==> src/rtl/mips_pkg.sv <==
// ---------------------------------------------------------------------------
// mips_pkg
//   Shared types and constants for the instruction-fetch front end.
//   - WORD_W, INSTR_BYTES, NOP_INSTR : datapath word width, PC step, empty-slot word
//   - fetch_state_t                  : RUN / FAULT fetch states
//   - fetch_entry_t                  : one buffered {pc, instr} pair
//   - fetch_addr_bad()               : misaligned or out-of-ROM address test
// ---------------------------------------------------------------------------
package mips_pkg;

    localparam int                WORD_W      = 32;
    localparam int                INSTR_BYTES = 4;
    localparam logic [WORD_W-1:0] NOP_INSTR   = 32'h0000_0000;

    typedef enum logic {
        RUN   = 1'b0,
        FAULT = 1'b1
    } fetch_state_t;

    typedef struct packed {
        logic [WORD_W-1:0] pc;
        logic [WORD_W-1:0] instr;
    } fetch_entry_t;

    // A fetch address is unusable if it is not word aligned or lies at or
    // beyond the end of the ROM.
    function automatic logic fetch_addr_bad(input logic [WORD_W-1:0] addr,
                                            input logic [WORD_W-1:0] limit);
        return (addr[1:0] != 2'b00) || (addr >= limit);
    endfunction

endpackage

==> src/rtl/ifetch_unit_fetch_fifo.sv <==
// ---------------------------------------------------------------------------
// fetch_fifo
//   Synchronous FIFO of fetch_entry_t used as the fetch -> decode buffer.
//   Ports:
//     clk, rst_n  clock, asynchronous active-low reset
//     push        write wr_entry (accepted when not full, or full with pop)
//     pop         drop the head entry (ignored when empty)
//     flush       discard all entries; wins over push and pop
//     wr_entry    entry written on push
//     full/empty  occupancy flags
//     count       number of valid entries (0..DEPTH)
//     head        oldest entry, all-zero when empty
//   Pointers carry one extra MSB so full and empty are distinguished
//   without a separate occupancy register.
// ---------------------------------------------------------------------------
module fetch_fifo
    import mips_pkg::*;
#(
    parameter int DEPTH = 2
) (
    input  logic                   clk,
    input  logic                   rst_n,
    input  logic                   push,
    input  logic                   pop,
    input  logic                   flush,
    input  fetch_entry_t           wr_entry,
    output logic                   full,
    output logic                   empty,
    output logic [$clog2(DEPTH):0] count,
    output fetch_entry_t           head
);

    localparam int AW = $clog2(DEPTH);

    fetch_entry_t  mem_q [DEPTH];
    logic [AW:0]   wr_ptr_q, wr_ptr_d;
    logic [AW:0]   rd_ptr_q, rd_ptr_d;
    logic          do_push;
    logic          do_pop;

    assign count = wr_ptr_q - rd_ptr_q;
    assign full  = (count == (AW+1)'(DEPTH));
    assign empty = (wr_ptr_q == rd_ptr_q);

    // Push into a full FIFO is only legal when the head leaves in the same
    // cycle; the slot being freed is the one being written.
    assign do_pop  = pop & ~empty;
    assign do_push = push & (~full | do_pop);

    always_comb begin
        wr_ptr_d = wr_ptr_q;
        rd_ptr_d = rd_ptr_q;
        if (flush) begin
            wr_ptr_d = '0;
            rd_ptr_d = '0;
        end else begin
            if (do_push) wr_ptr_d = wr_ptr_q + 1'b1;
            if (do_pop)  rd_ptr_d = rd_ptr_q + 1'b1;
        end
    end

    always_ff @(posedge clk or negedge rst_n) begin
        if (!rst_n) begin
            wr_ptr_q <= '0;
            rd_ptr_q <= '0;
        end else begin
            wr_ptr_q <= wr_ptr_d;
            rd_ptr_q <= rd_ptr_d;
        end
    end

    // Storage needs no reset: nothing reads a slot before it is written.
    always_ff @(posedge clk) begin
        if (do_push && !flush) begin
            mem_q[wr_ptr_q[AW-1:0]] <= wr_entry;
        end
    end

    // Zeroed when empty so decode never sees stale words on the bus.
    always_comb begin
        head = '{pc: '0, instr: NOP_INSTR};
        if (!empty) head = mem_q[rd_ptr_q[AW-1:0]];
    end

    a_no_overflow : assert property (@(posedge clk) disable iff (!rst_n)
        !(push && full && !pop && !flush));

endmodule

==> src/rtl/ifetch_unit.sv <==
// ---------------------------------------------------------------------------
// ifetch_unit
//   Instruction-fetch initiator between the instruction ROM and decode.
//   Owns the fetch PC (fpc), drives the ROM address, buffers {pc, instr}
//   pairs in fetch_fifo and presents them to decode over valid/ready.
//   Ports:
//     clk, rst_n          clock, asynchronous active-low reset
//     imem_address        ROM byte address, always the fetch PC register
//     imem_instruction    ROM word for imem_address, same cycle
//     redirect_valid/pc   branch/jump: flush buffer, restart at redirect_pc
//     out_valid/ready     handshake to decode
//     out_pc/out_instr    head pair, zero when out_valid=0
//     fault/fault_pc      fetch halted on a bad address, and that address
//     dbg_state           current fetch state
//     dbg_count           current buffer occupancy
//
//   Handshake: a pair transfers on a rising edge where out_valid and
//   out_ready are both 1. While out_valid=1 the head pair stays unchanged
//   until it transfers; out_valid never drops without a transfer except on
//   a redirect (flush) or reset.
//
//   Per-edge priority: redirect, then out-of-range fpc, then normal
//   pop/push. A redirect discards the pop of that edge too, since the head
//   it would have delivered belongs to the abandoned path.
// ---------------------------------------------------------------------------
module ifetch_unit
    import mips_pkg::*;
#(
    parameter logic [WORD_W-1:0] RESET_PC   = 32'h0000_0000,
    parameter logic [WORD_W-1:0] IMEM_SIZE  = 32'h0000_0800,
    parameter int                FIFO_DEPTH = 2
) (
    input  logic                        clk,
    input  logic                        rst_n,
    output logic [WORD_W-1:0]           imem_address,
    input  logic [WORD_W-1:0]           imem_instruction,
    input  logic                        redirect_valid,
    input  logic [WORD_W-1:0]           redirect_pc,
    output logic                        out_valid,
    input  logic                        out_ready,
    output logic [WORD_W-1:0]           out_pc,
    output logic [WORD_W-1:0]           out_instr,
    output logic                        fault,
    output logic [WORD_W-1:0]           fault_pc,
    output fetch_state_t                dbg_state,
    output logic [$clog2(FIFO_DEPTH):0] dbg_count
);

    fetch_state_t      state_q, state_d;
    logic [WORD_W-1:0] fpc_q, fpc_d;
    logic [WORD_W-1:0] fault_pc_q, fault_pc_d;
    logic              fault_q;

    logic              fifo_push;
    logic              fifo_pop;
    logic              fifo_flush;
    logic              fifo_full;
    logic              fifo_empty;
    fetch_entry_t      fifo_head;
    fetch_entry_t      fifo_wr_entry;

    logic              redirect_bad;
    logic              fpc_out_of_range;

    assign redirect_bad     = fetch_addr_bad(redirect_pc, IMEM_SIZE);
    assign fpc_out_of_range = (fpc_q >= IMEM_SIZE);

    assign fifo_wr_entry = '{pc: fpc_q, instr: imem_instruction};

    // Next-state and buffer strobes for one edge.
    always_comb begin
        state_d    = state_q;
        fpc_d      = fpc_q;
        fault_pc_d = fault_pc_q;
        fifo_push  = 1'b0;
        fifo_pop   = 1'b0;
        fifo_flush = 1'b0;

        if (redirect_valid) begin
            fifo_flush = 1'b1;
            if (redirect_bad) begin
                // fpc stays where it was; nothing is fetched while faulted.
                state_d    = FAULT;
                fault_pc_d = redirect_pc;
            end else begin
                state_d    = RUN;
                fpc_d      = redirect_pc;
                fault_pc_d = '0;
            end
        end else begin
            // Buffered entries drain in either state.
            fifo_pop = ~fifo_empty & out_ready;
            if (state_q == RUN) begin
                if (fpc_out_of_range) begin
                    state_d    = FAULT;
                    fault_pc_d = fpc_q;
                end else if (~fifo_full | fifo_pop) begin
                    fifo_push = 1'b1;
                    fpc_d     = fpc_q + WORD_W'(INSTR_BYTES);
                end
            end
        end
    end

    // Fetch state machine with registered fault flag.
    always_ff @(posedge clk or negedge rst_n) begin
        if (!rst_n) begin
            state_q    <= RUN;
            fpc_q      <= RESET_PC;
            fault_q    <= 1'b0;
            fault_pc_q <= '0;
        end else begin
            state_q    <= state_d;
            fpc_q      <= fpc_d;
            fault_q    <= (state_d == FAULT);
            fault_pc_q <= fault_pc_d;
        end
    end

    fetch_fifo #(
        .DEPTH (FIFO_DEPTH)
    ) u_fifo (
        .clk      (clk),
        .rst_n    (rst_n),
        .push     (fifo_push),
        .pop      (fifo_pop),
        .flush    (fifo_flush),
        .wr_entry (fifo_wr_entry),
        .full     (fifo_full),
        .empty    (fifo_empty),
        .count    (dbg_count),
        .head     (fifo_head)
    );

    assign imem_address = fpc_q;
    assign out_valid    = ~fifo_empty;
    assign out_pc       = fifo_head.pc;
    assign out_instr    = fifo_head.instr;
    assign fault        = fault_q;
    assign fault_pc     = fault_pc_q;
    assign dbg_state    = state_q;

    a_no_push_in_fault : assert property (@(posedge clk) disable iff (!rst_n)
        (state_q == FAULT) |-> !fifo_push);

    a_no_push_on_flush : assert property (@(posedge clk) disable iff (!rst_n)
        fifo_flush |-> !fifo_push);

endmodule
==> config.mk <==
export PLATFORM = ihp-sg13g2
export DESIGN_NAME = ifetch_unit
export DESIGN_NICKNAME = d
export VERILOG_FILES = /design/src/rtl/mips_pkg.sv /design/src/rtl/ifetch_unit_fetch_fifo.sv /design/src/rtl/ifetch_unit.sv
export SDC_FILE = /design/constraint.sdc
export NUM_CORES = 1
export LEC_CHECK = 0
export BUFFER_PORTS_ARGS = -buffer_cell sg13g2_buf_2
export CAP_MARGIN = 15
export CORE_MARGIN = 25
export CORE_UTILIZATION = 36
export DETAILED_ROUTE_END_ITERATION = 10
export SETUP_SLACK_MARGIN = 0.2
export SLEW_MARGIN = 20
export SYNTH_ARGS = -nofsm -noshare
export SYNTH_HDL_FRONTEND = slang
export SYNTH_SLANG_ARGS = --single-unit
export TNS_END_PERCENT = 30
==> constraint.sdc <==
create_clock -name clk -period 1.4 [get_ports clk]
set_input_delay 0.07 -clock clk [delete_from_list [all_inputs] [get_ports clk]]
set_output_delay 0.07 -clock clk [all_outputs]
set_load 0.05 [all_outputs]
==> results of run 1 <==
[worst max-delay path, delay by kind of cell (launching register included)]
kind                   cells  cell delay, ns
DFF                        1            0.19
and+or+nand+nor            4            0.52
muxes                      1            0.14
buffers and inverters      4            0.41
[metrics by stage]
stage	TNS, ns	cells	total power [mW]	util [%]	setup WS [ns]
floorplan	0	944	8.75	-	0.0486
global placement	-0.390	1215	9.15	43.3	-0.0268
detailed placement	-0.793	1215	9.16	43.3	-0.0382
CTS	-0.0667	1357	14.4	54.8	-0.0109
global route	-3.50	1365	14.8	55.9	-0.0646
finish	0	1365	14.4	55.9	0.0209
[layout by cell type (no fill, tap or decap)]
cell           count
dfrbpq_1         178
buf_2            146
buf_8            139
tiehi            128
mux2_1           113
buf_1             77
dlygate4sd3_1     66
nor2_2            65
and2_1            64
nor2b_1           62
a21oi_1           58
buf_16            39
nand2_1           32
o21ai_1           30
a22oi_1           21
dfrbpq_2          19
inv_1             18
buf_4             13
nor4_2            11
xnor2_1           10
a21oi_2           10
nand3b_1           9
nand2b_1           8
nand4_1            7
nor2_1             7
nand3_1            6
nor4_1             5
nor2b_2            4
nor3_2             4
nor3_1             3
or2_1              3
nand2_2            2
xor2_1             2
a21o_1             2
inv_2              1
and2_2             1
inv_8              1
or3_1              1
[Yosys cell counts (9+ instances only)]
cell type / count
nor4_1: 12
dfrbpq_1: 197
mux2_1: 113
nor2b_1: 66
buf_1: 39
a22oi_1: 21
a21oi_1: 67
xnor2_1: 10
and2_1: 65
o21ai_1: 30
nor2_1: 71
nand3b_1: 9
nand2_1: 33
inv_1: 15
[state kept, by name (all words and copies together) (netlist names)]
signal           flops
u_fifo.mem_q       128
imem_address        32
u_fifo.rd_ptr_q      2
fault                1
u_fifo.wr_ptr_q      2
fault_pc            32
[cells by family after synthesis]
group | Yosys count | synth area share, %
AOI/OAI and AO/OA | 121 | 6.92
xor gates and xnor gates | 12 | 1.05
buffers and inverters | 79 | 5.72
DFF | 197 | 58.2
muxes | 113 | 12.4
other | 1 | 0.0437
and+or+nand+nor | 294 | 15.7
[power by group through the flow]
stage / logic [mW] / clock network, mW / registers (mW)
6_report: 1.19 / 5.16 / 8.03
5_1_grt: 1.29 / 5.46 / 8.05
4_1_cts: 1.19 / 5.22 / 8.03
3_5_place_dp: 1.07 / 0 / 8.09
3_3_place_gp: 1.06 / 0 / 8.09
2_1_floorplan: 0.413 / 0 / 8.33
[cell type report]
cell class / count / area share (%)
Clock buffer: 51 / 6.00
Tie cell: 128 / 3.67
Clock inverter: 5 / 0.107
Multi-Input combinational cell: 540 / 25.2
Sequential cell: 197 / 38.3
Timing Repair Buffer: 429 / 26.4
Inverter: 15 / 0.380
[what timing repair did]
item / 4_1_cts / 5_1_grt
endpoints found under the hold margin: 109 / 0
setup buffers: 20 / 8
resized for setup: 351 / 48
pin swaps: 98 / 73
setup endpoints to repair: 253 / 260
hold buffers: 66 / 0
[final timing paths]
check	slack [ns]	endpoint	cells after the start	start
worst min-delay path	0.05	fault_pc[5]$_DFFE_PN0P_	3	redirect_valid
worst min register to register	0.27	u_fifo.mem_q[0][47]$_DFFE_PP_	1	u_fifo.mem_q[0][47]$_DFFE_PP_
worst max register to register	0.02	u_fifo.mem_q[1][2]$_DFFE_PP_	9	imem_address[23]$_DFFE_PN0P_
max in group asynchronous	0.56	fault_pc[22]$_DFFE_PN0P_	4	rst_n
min in group asynchronous	0.31	fault_pc[16]$_DFFE_PN0P_	2	rst_n
worst max-delay path	0.02	u_fifo.mem_q[1][2]$_DFFE_PP_	9	imem_address[23]$_DFFE_PN0P_
[layer usage]
| layer | track usage (%) | vias up | part of all wire, % |
|---|---|---|---|
| Metal2 | 17.5 | 3235 | 53 |
| Metal1 | - | 3892 | - |
| Metal4 | 0.0621 | 4 | 0.65 |
| Metal5 | 0 | - | 0.028 |
| Metal3 | 12.4 | 61 | 46 |
==> impl_metrics.ini, run 1 <==
[pwr]
internal-power_mw = 11.8
p_sw_mw = 2.55
p_seq_share_pct = 55.8
power_leakage_nw = 1520
pwr-share-comb_pct = 8.3
clock_power_share_pct = 35.9
power.density_nw_per_um2 = 568
ir_worst_vdd_mv = 8.37
swShare_pct = 17.8

[timing]
drv_fanout = 1
rsz0062_at_grt = true
fin_crit_sh_pct = 98.5
hold_violations = 0
slew_headroom_pct = 90.7
skew_ns = 0.00696
hold_ws_ns = 0.0524
setup_viol = 0
max_freq_mhz = 725
finalCriticalPeriod_ns = 1.38
worstMarginPinSlew_ns = 0.234
finalMaxSlewViolations = 0

[clocking]
clock-root-buffer = buf_8
clk_latency_ns = 0.37
cts_tree = built
htreeDepth = 5
cts_buffers = 49
clockBufferDepth = 3
clk_pin_slew_ns = 0.03
clock-sinks = 197

[placed_design]
placed_cell_area_um2 = 19600
port_buffers = 200
post-dp-hpwl_mm = 28.5
place_congestion = 0.578

[min_path]
hold_class = in2reg

[critical_path]
critPathMaxFanout = 8
crit_chain = nor4_2, nand4_1, buf_2, nor3_2, nand3b_1, buf_4, buf_8, buf_8, mux2_1
crit_path_frequent_cell = buf_8
slowest_stage = dfrbpq_2
path_class = reg2reg
critPathMaxStageDelay_ns = 0.19
cp.required_ns = 1.65
arrival_ns = 1.63
end_kind = register
critPathLaunchType = register

[synth]
synthFlopType = dfrbpq_1
synth-seq-cells = 197
syn_area_um2 = 16600
ys_warn_count = 1
synth_area_per_cell_um2 = 20.3
synth_area_leaders = dfrbpq_1 (58%), mux2_1 (12%), a21oi_1 (3.7%), nor2b_1 (3.6%), and2_1 (3.6%)
synth_top_area_share_pct = 58.2
synth_area_leader_cell = dfrbpq_1
ys_seq_area_share_pct = 58.2
ys_types = 32
syn_inst = 817

[detailed_routing]
firstDrtPassIters = 4
metal3_length_mm = 17.9
vias = 7192
drc_errors = 0
ant_nets = 0
dr_wl_metal4_um = 255
viasPerCell = 5.27
routedWlPerCell_um = 28.6
wl_metal2_mm = 20.9
wl_mm = 39.0
drt-initial-drc-count = 320

[grt]
overflow = 0
grt_pass1_wl_mm = 58.6
grt_pass1_vias = 7879
grt_max_degree = 17
track_usage_pct = 7.37
antenna_found_initial = 0

[status]
outcome = complete, but fails checks
failed_checks = fanout limit

[floorplanning]
tapCellCount = 0
die_area_um2 = 70100
pin_count = 201
rows = 56
fp.dieH_um = 265
die_x_um = 265
start_util_pct = 36.6
coreArea_um2 = 45300

[cells_and_area]
ff_latch_area_um2 = 9690
drive_above_1_share_pct = 33.3
layout.nets = 1428
diodes = 0
syn_to_final_growth_pct = 52.6
design_area_um2 = 25300
fillers = 2241
multi_input_area_um2 = 6380

[job]
cap_violations = 0
No activity file was read; power rests on OpenSTA's default activity.
==> run 2: changes to the inputs <==
- PLACE_DENSITY: unset -> 0.62
==> impl_metrics.ini, run 2 (synthesis results as in run 1) <==
[status]
outcome = complete, but fails checks
failed_checks = fanout limit, setup timing

[clocking]
clk_latency_ns = 0.37
cts_tree = built
clk_pin_slew_ns = 0.03
htreeDepth = 5
cts_buffers = 49
clockBufferDepth = 3
clock-sinks = 197
clock-root-buffer = buf_8

[floorplanning]
fp.dieH_um = 265
coreArea_um2 = 45300
pin_count = 201
rows = 56
die_area_um2 = 70100
tapCellCount = 0
die_x_um = 265
start_util_pct = 36.6

[grt]
grt_max_degree = 17
overflow = 0
grt_pass1_wl_mm = 59.9
antenna_found_initial = 0
grt_pass1_vias = 8074
track_usage_pct = 7.57

[timing]
drv_fanout = 1
fin_crit_sh_pct = 102
finalMaxSlewViolations = 0
setup_ws_ns = -0.0348
slew_headroom_pct = 89.6
rsz0062_at_grt = true
skew_ns = 0.00767
hold_violations = 0
setup_viol = 72
max_freq_mhz = 697
worstMarginPinSlew_ns = 0.262
finalCriticalPeriod_ns = 1.43
setup_tns_ns = -1.08

[detailed_routing]
routedWlPerCell_um = 29.0
metal3_length_mm = 18.4
drt-initial-drc-count = 267
drc_errors = 0
firstDrtPassIters = 4
vias = 7242
viasPerCell = 5.25
ant_nets = 0
wl_mm = 40.0
dr_wl_metal4_um = 566
wl_metal2_mm = 21.0

[cells_and_area]
instances_no_fill = 1380
multi_input_area_um2 = 6640
layout.nets = 1442
diodes = 0
fillers = 2181
mostFrequentLayoutCell = dfrbpq_1
drive_above_1_share_pct = 38.1
ff_latch_area_um2 = 9690
largest_register_ffs = 128
final_cell_mix = dfrbpq_1 (177), buf_2 (152), buf_8 (131)
syn_to_final_growth_pct = 58.2

[critical_path]
end_kind = register
critPathMaxFanout = 8
critPathLaunchType = register
arrival_ns = 1.69
reg2reg_slack_ns = -0.03
path_class = reg2reg
cp.required_ns = 1.65

[placed_design]
post-dp-hpwl_mm = 28.5
port_buffers = 200
place_congestion = 0.593
placed_cells = 1214

[pwr]
power_leakage_nw = 1490
power_mw = 14.4
ir_worst_vdd_mv = 11.9
power.density_nw_per_um2 = 548

[min_path]
hold_class = in2reg

[job]
cap_violations = 0
## run 2: area by class of cell
cell class / instances / area share, %
sequential: 197 / 36.9
timing repair buffer: 443 / 27.9
multi-input combinational: 540 / 25.3
clock buffer: 52 / 5.81
tie: 128 / 3.54
inverter: 15 / 0.429
clock inverter: 5 / 0.104
## run 2: final timing paths
check                      depth (start not counted)                            end                     startpoint
max in group asynchronous                          4    imem_address[8]$_DFFE_PN0P_                          rst_n
max reg2reg                                        8  u_fifo.mem_q[0][18]$_DFFE_PP_   imem_address[31]$_DFFE_PN0P_
min                                                5   imem_address[11]$_DFFE_PN0P_                redirect_pc[28]
min in group asynchronous                          2       fault_pc[28]$_DFFE_PN0P_                          rst_n
max                                                8  u_fifo.mem_q[0][18]$_DFFE_PP_   imem_address[31]$_DFFE_PN0P_
min reg2reg                                        1  u_fifo.mem_q[0][52]$_DFFE_PP_  u_fifo.mem_q[0][52]$_DFFE_PP_
## run 2: repair_timing
item                                   in CTS  in global routing
hold buffers                               67                  0
setup buffers                              31                 11
setup endpoints to repair                 255                260
gates resized for setup                   419                 38
endpoints found under the hold margin     106                  0
pin swaps                                  91                 43
## run 2: per-layer routing
| metal | up-vias | track usage (%) | part of all wire [%] |
|---|---|---|---|
| Metal5 | - | 0 | 0 |
| Metal4 | 0 | 0.137 | 1.4 |
| Metal3 | 82 | 12.5 | 46 |
| Metal2 | 3234 | 18.2 | 53 |
| Metal1 | 3926 | - | - |
## run 2: power by group
group | switching, mW | internal, mW
Combinational | 0.739 | 0.496
Sequential | 0.0944 | 7.92
Clock | 1.72 | 3.43
Total | 2.55 | 11.8
## run 2: through the flow
step                util, %  cell area, um^2  hold WS (ns)  setup WS [ns]
floorplan                 -            17500         0.167         0.0486
global placement       43.7            19800         0.243        -0.0135
detailed placement     43.7            19800         0.245        -0.0483
CTS                    56.9            25800        0.0973        -0.0358
global route           57.9            26300         0.121         -0.144
finish                 57.9            26300         0.113        -0.0348
## run 2: worst max-delay path: stages (launching register included)
cell,delay (ns)
dfrbpq_2,0.19
nor4_2,0.20
nand4_1,0.14
buf_2,0.13
nor4_2,0.17
nand2_2,0.15
buf_8,0.14
buf_16,0.09
mux2_1,0.13
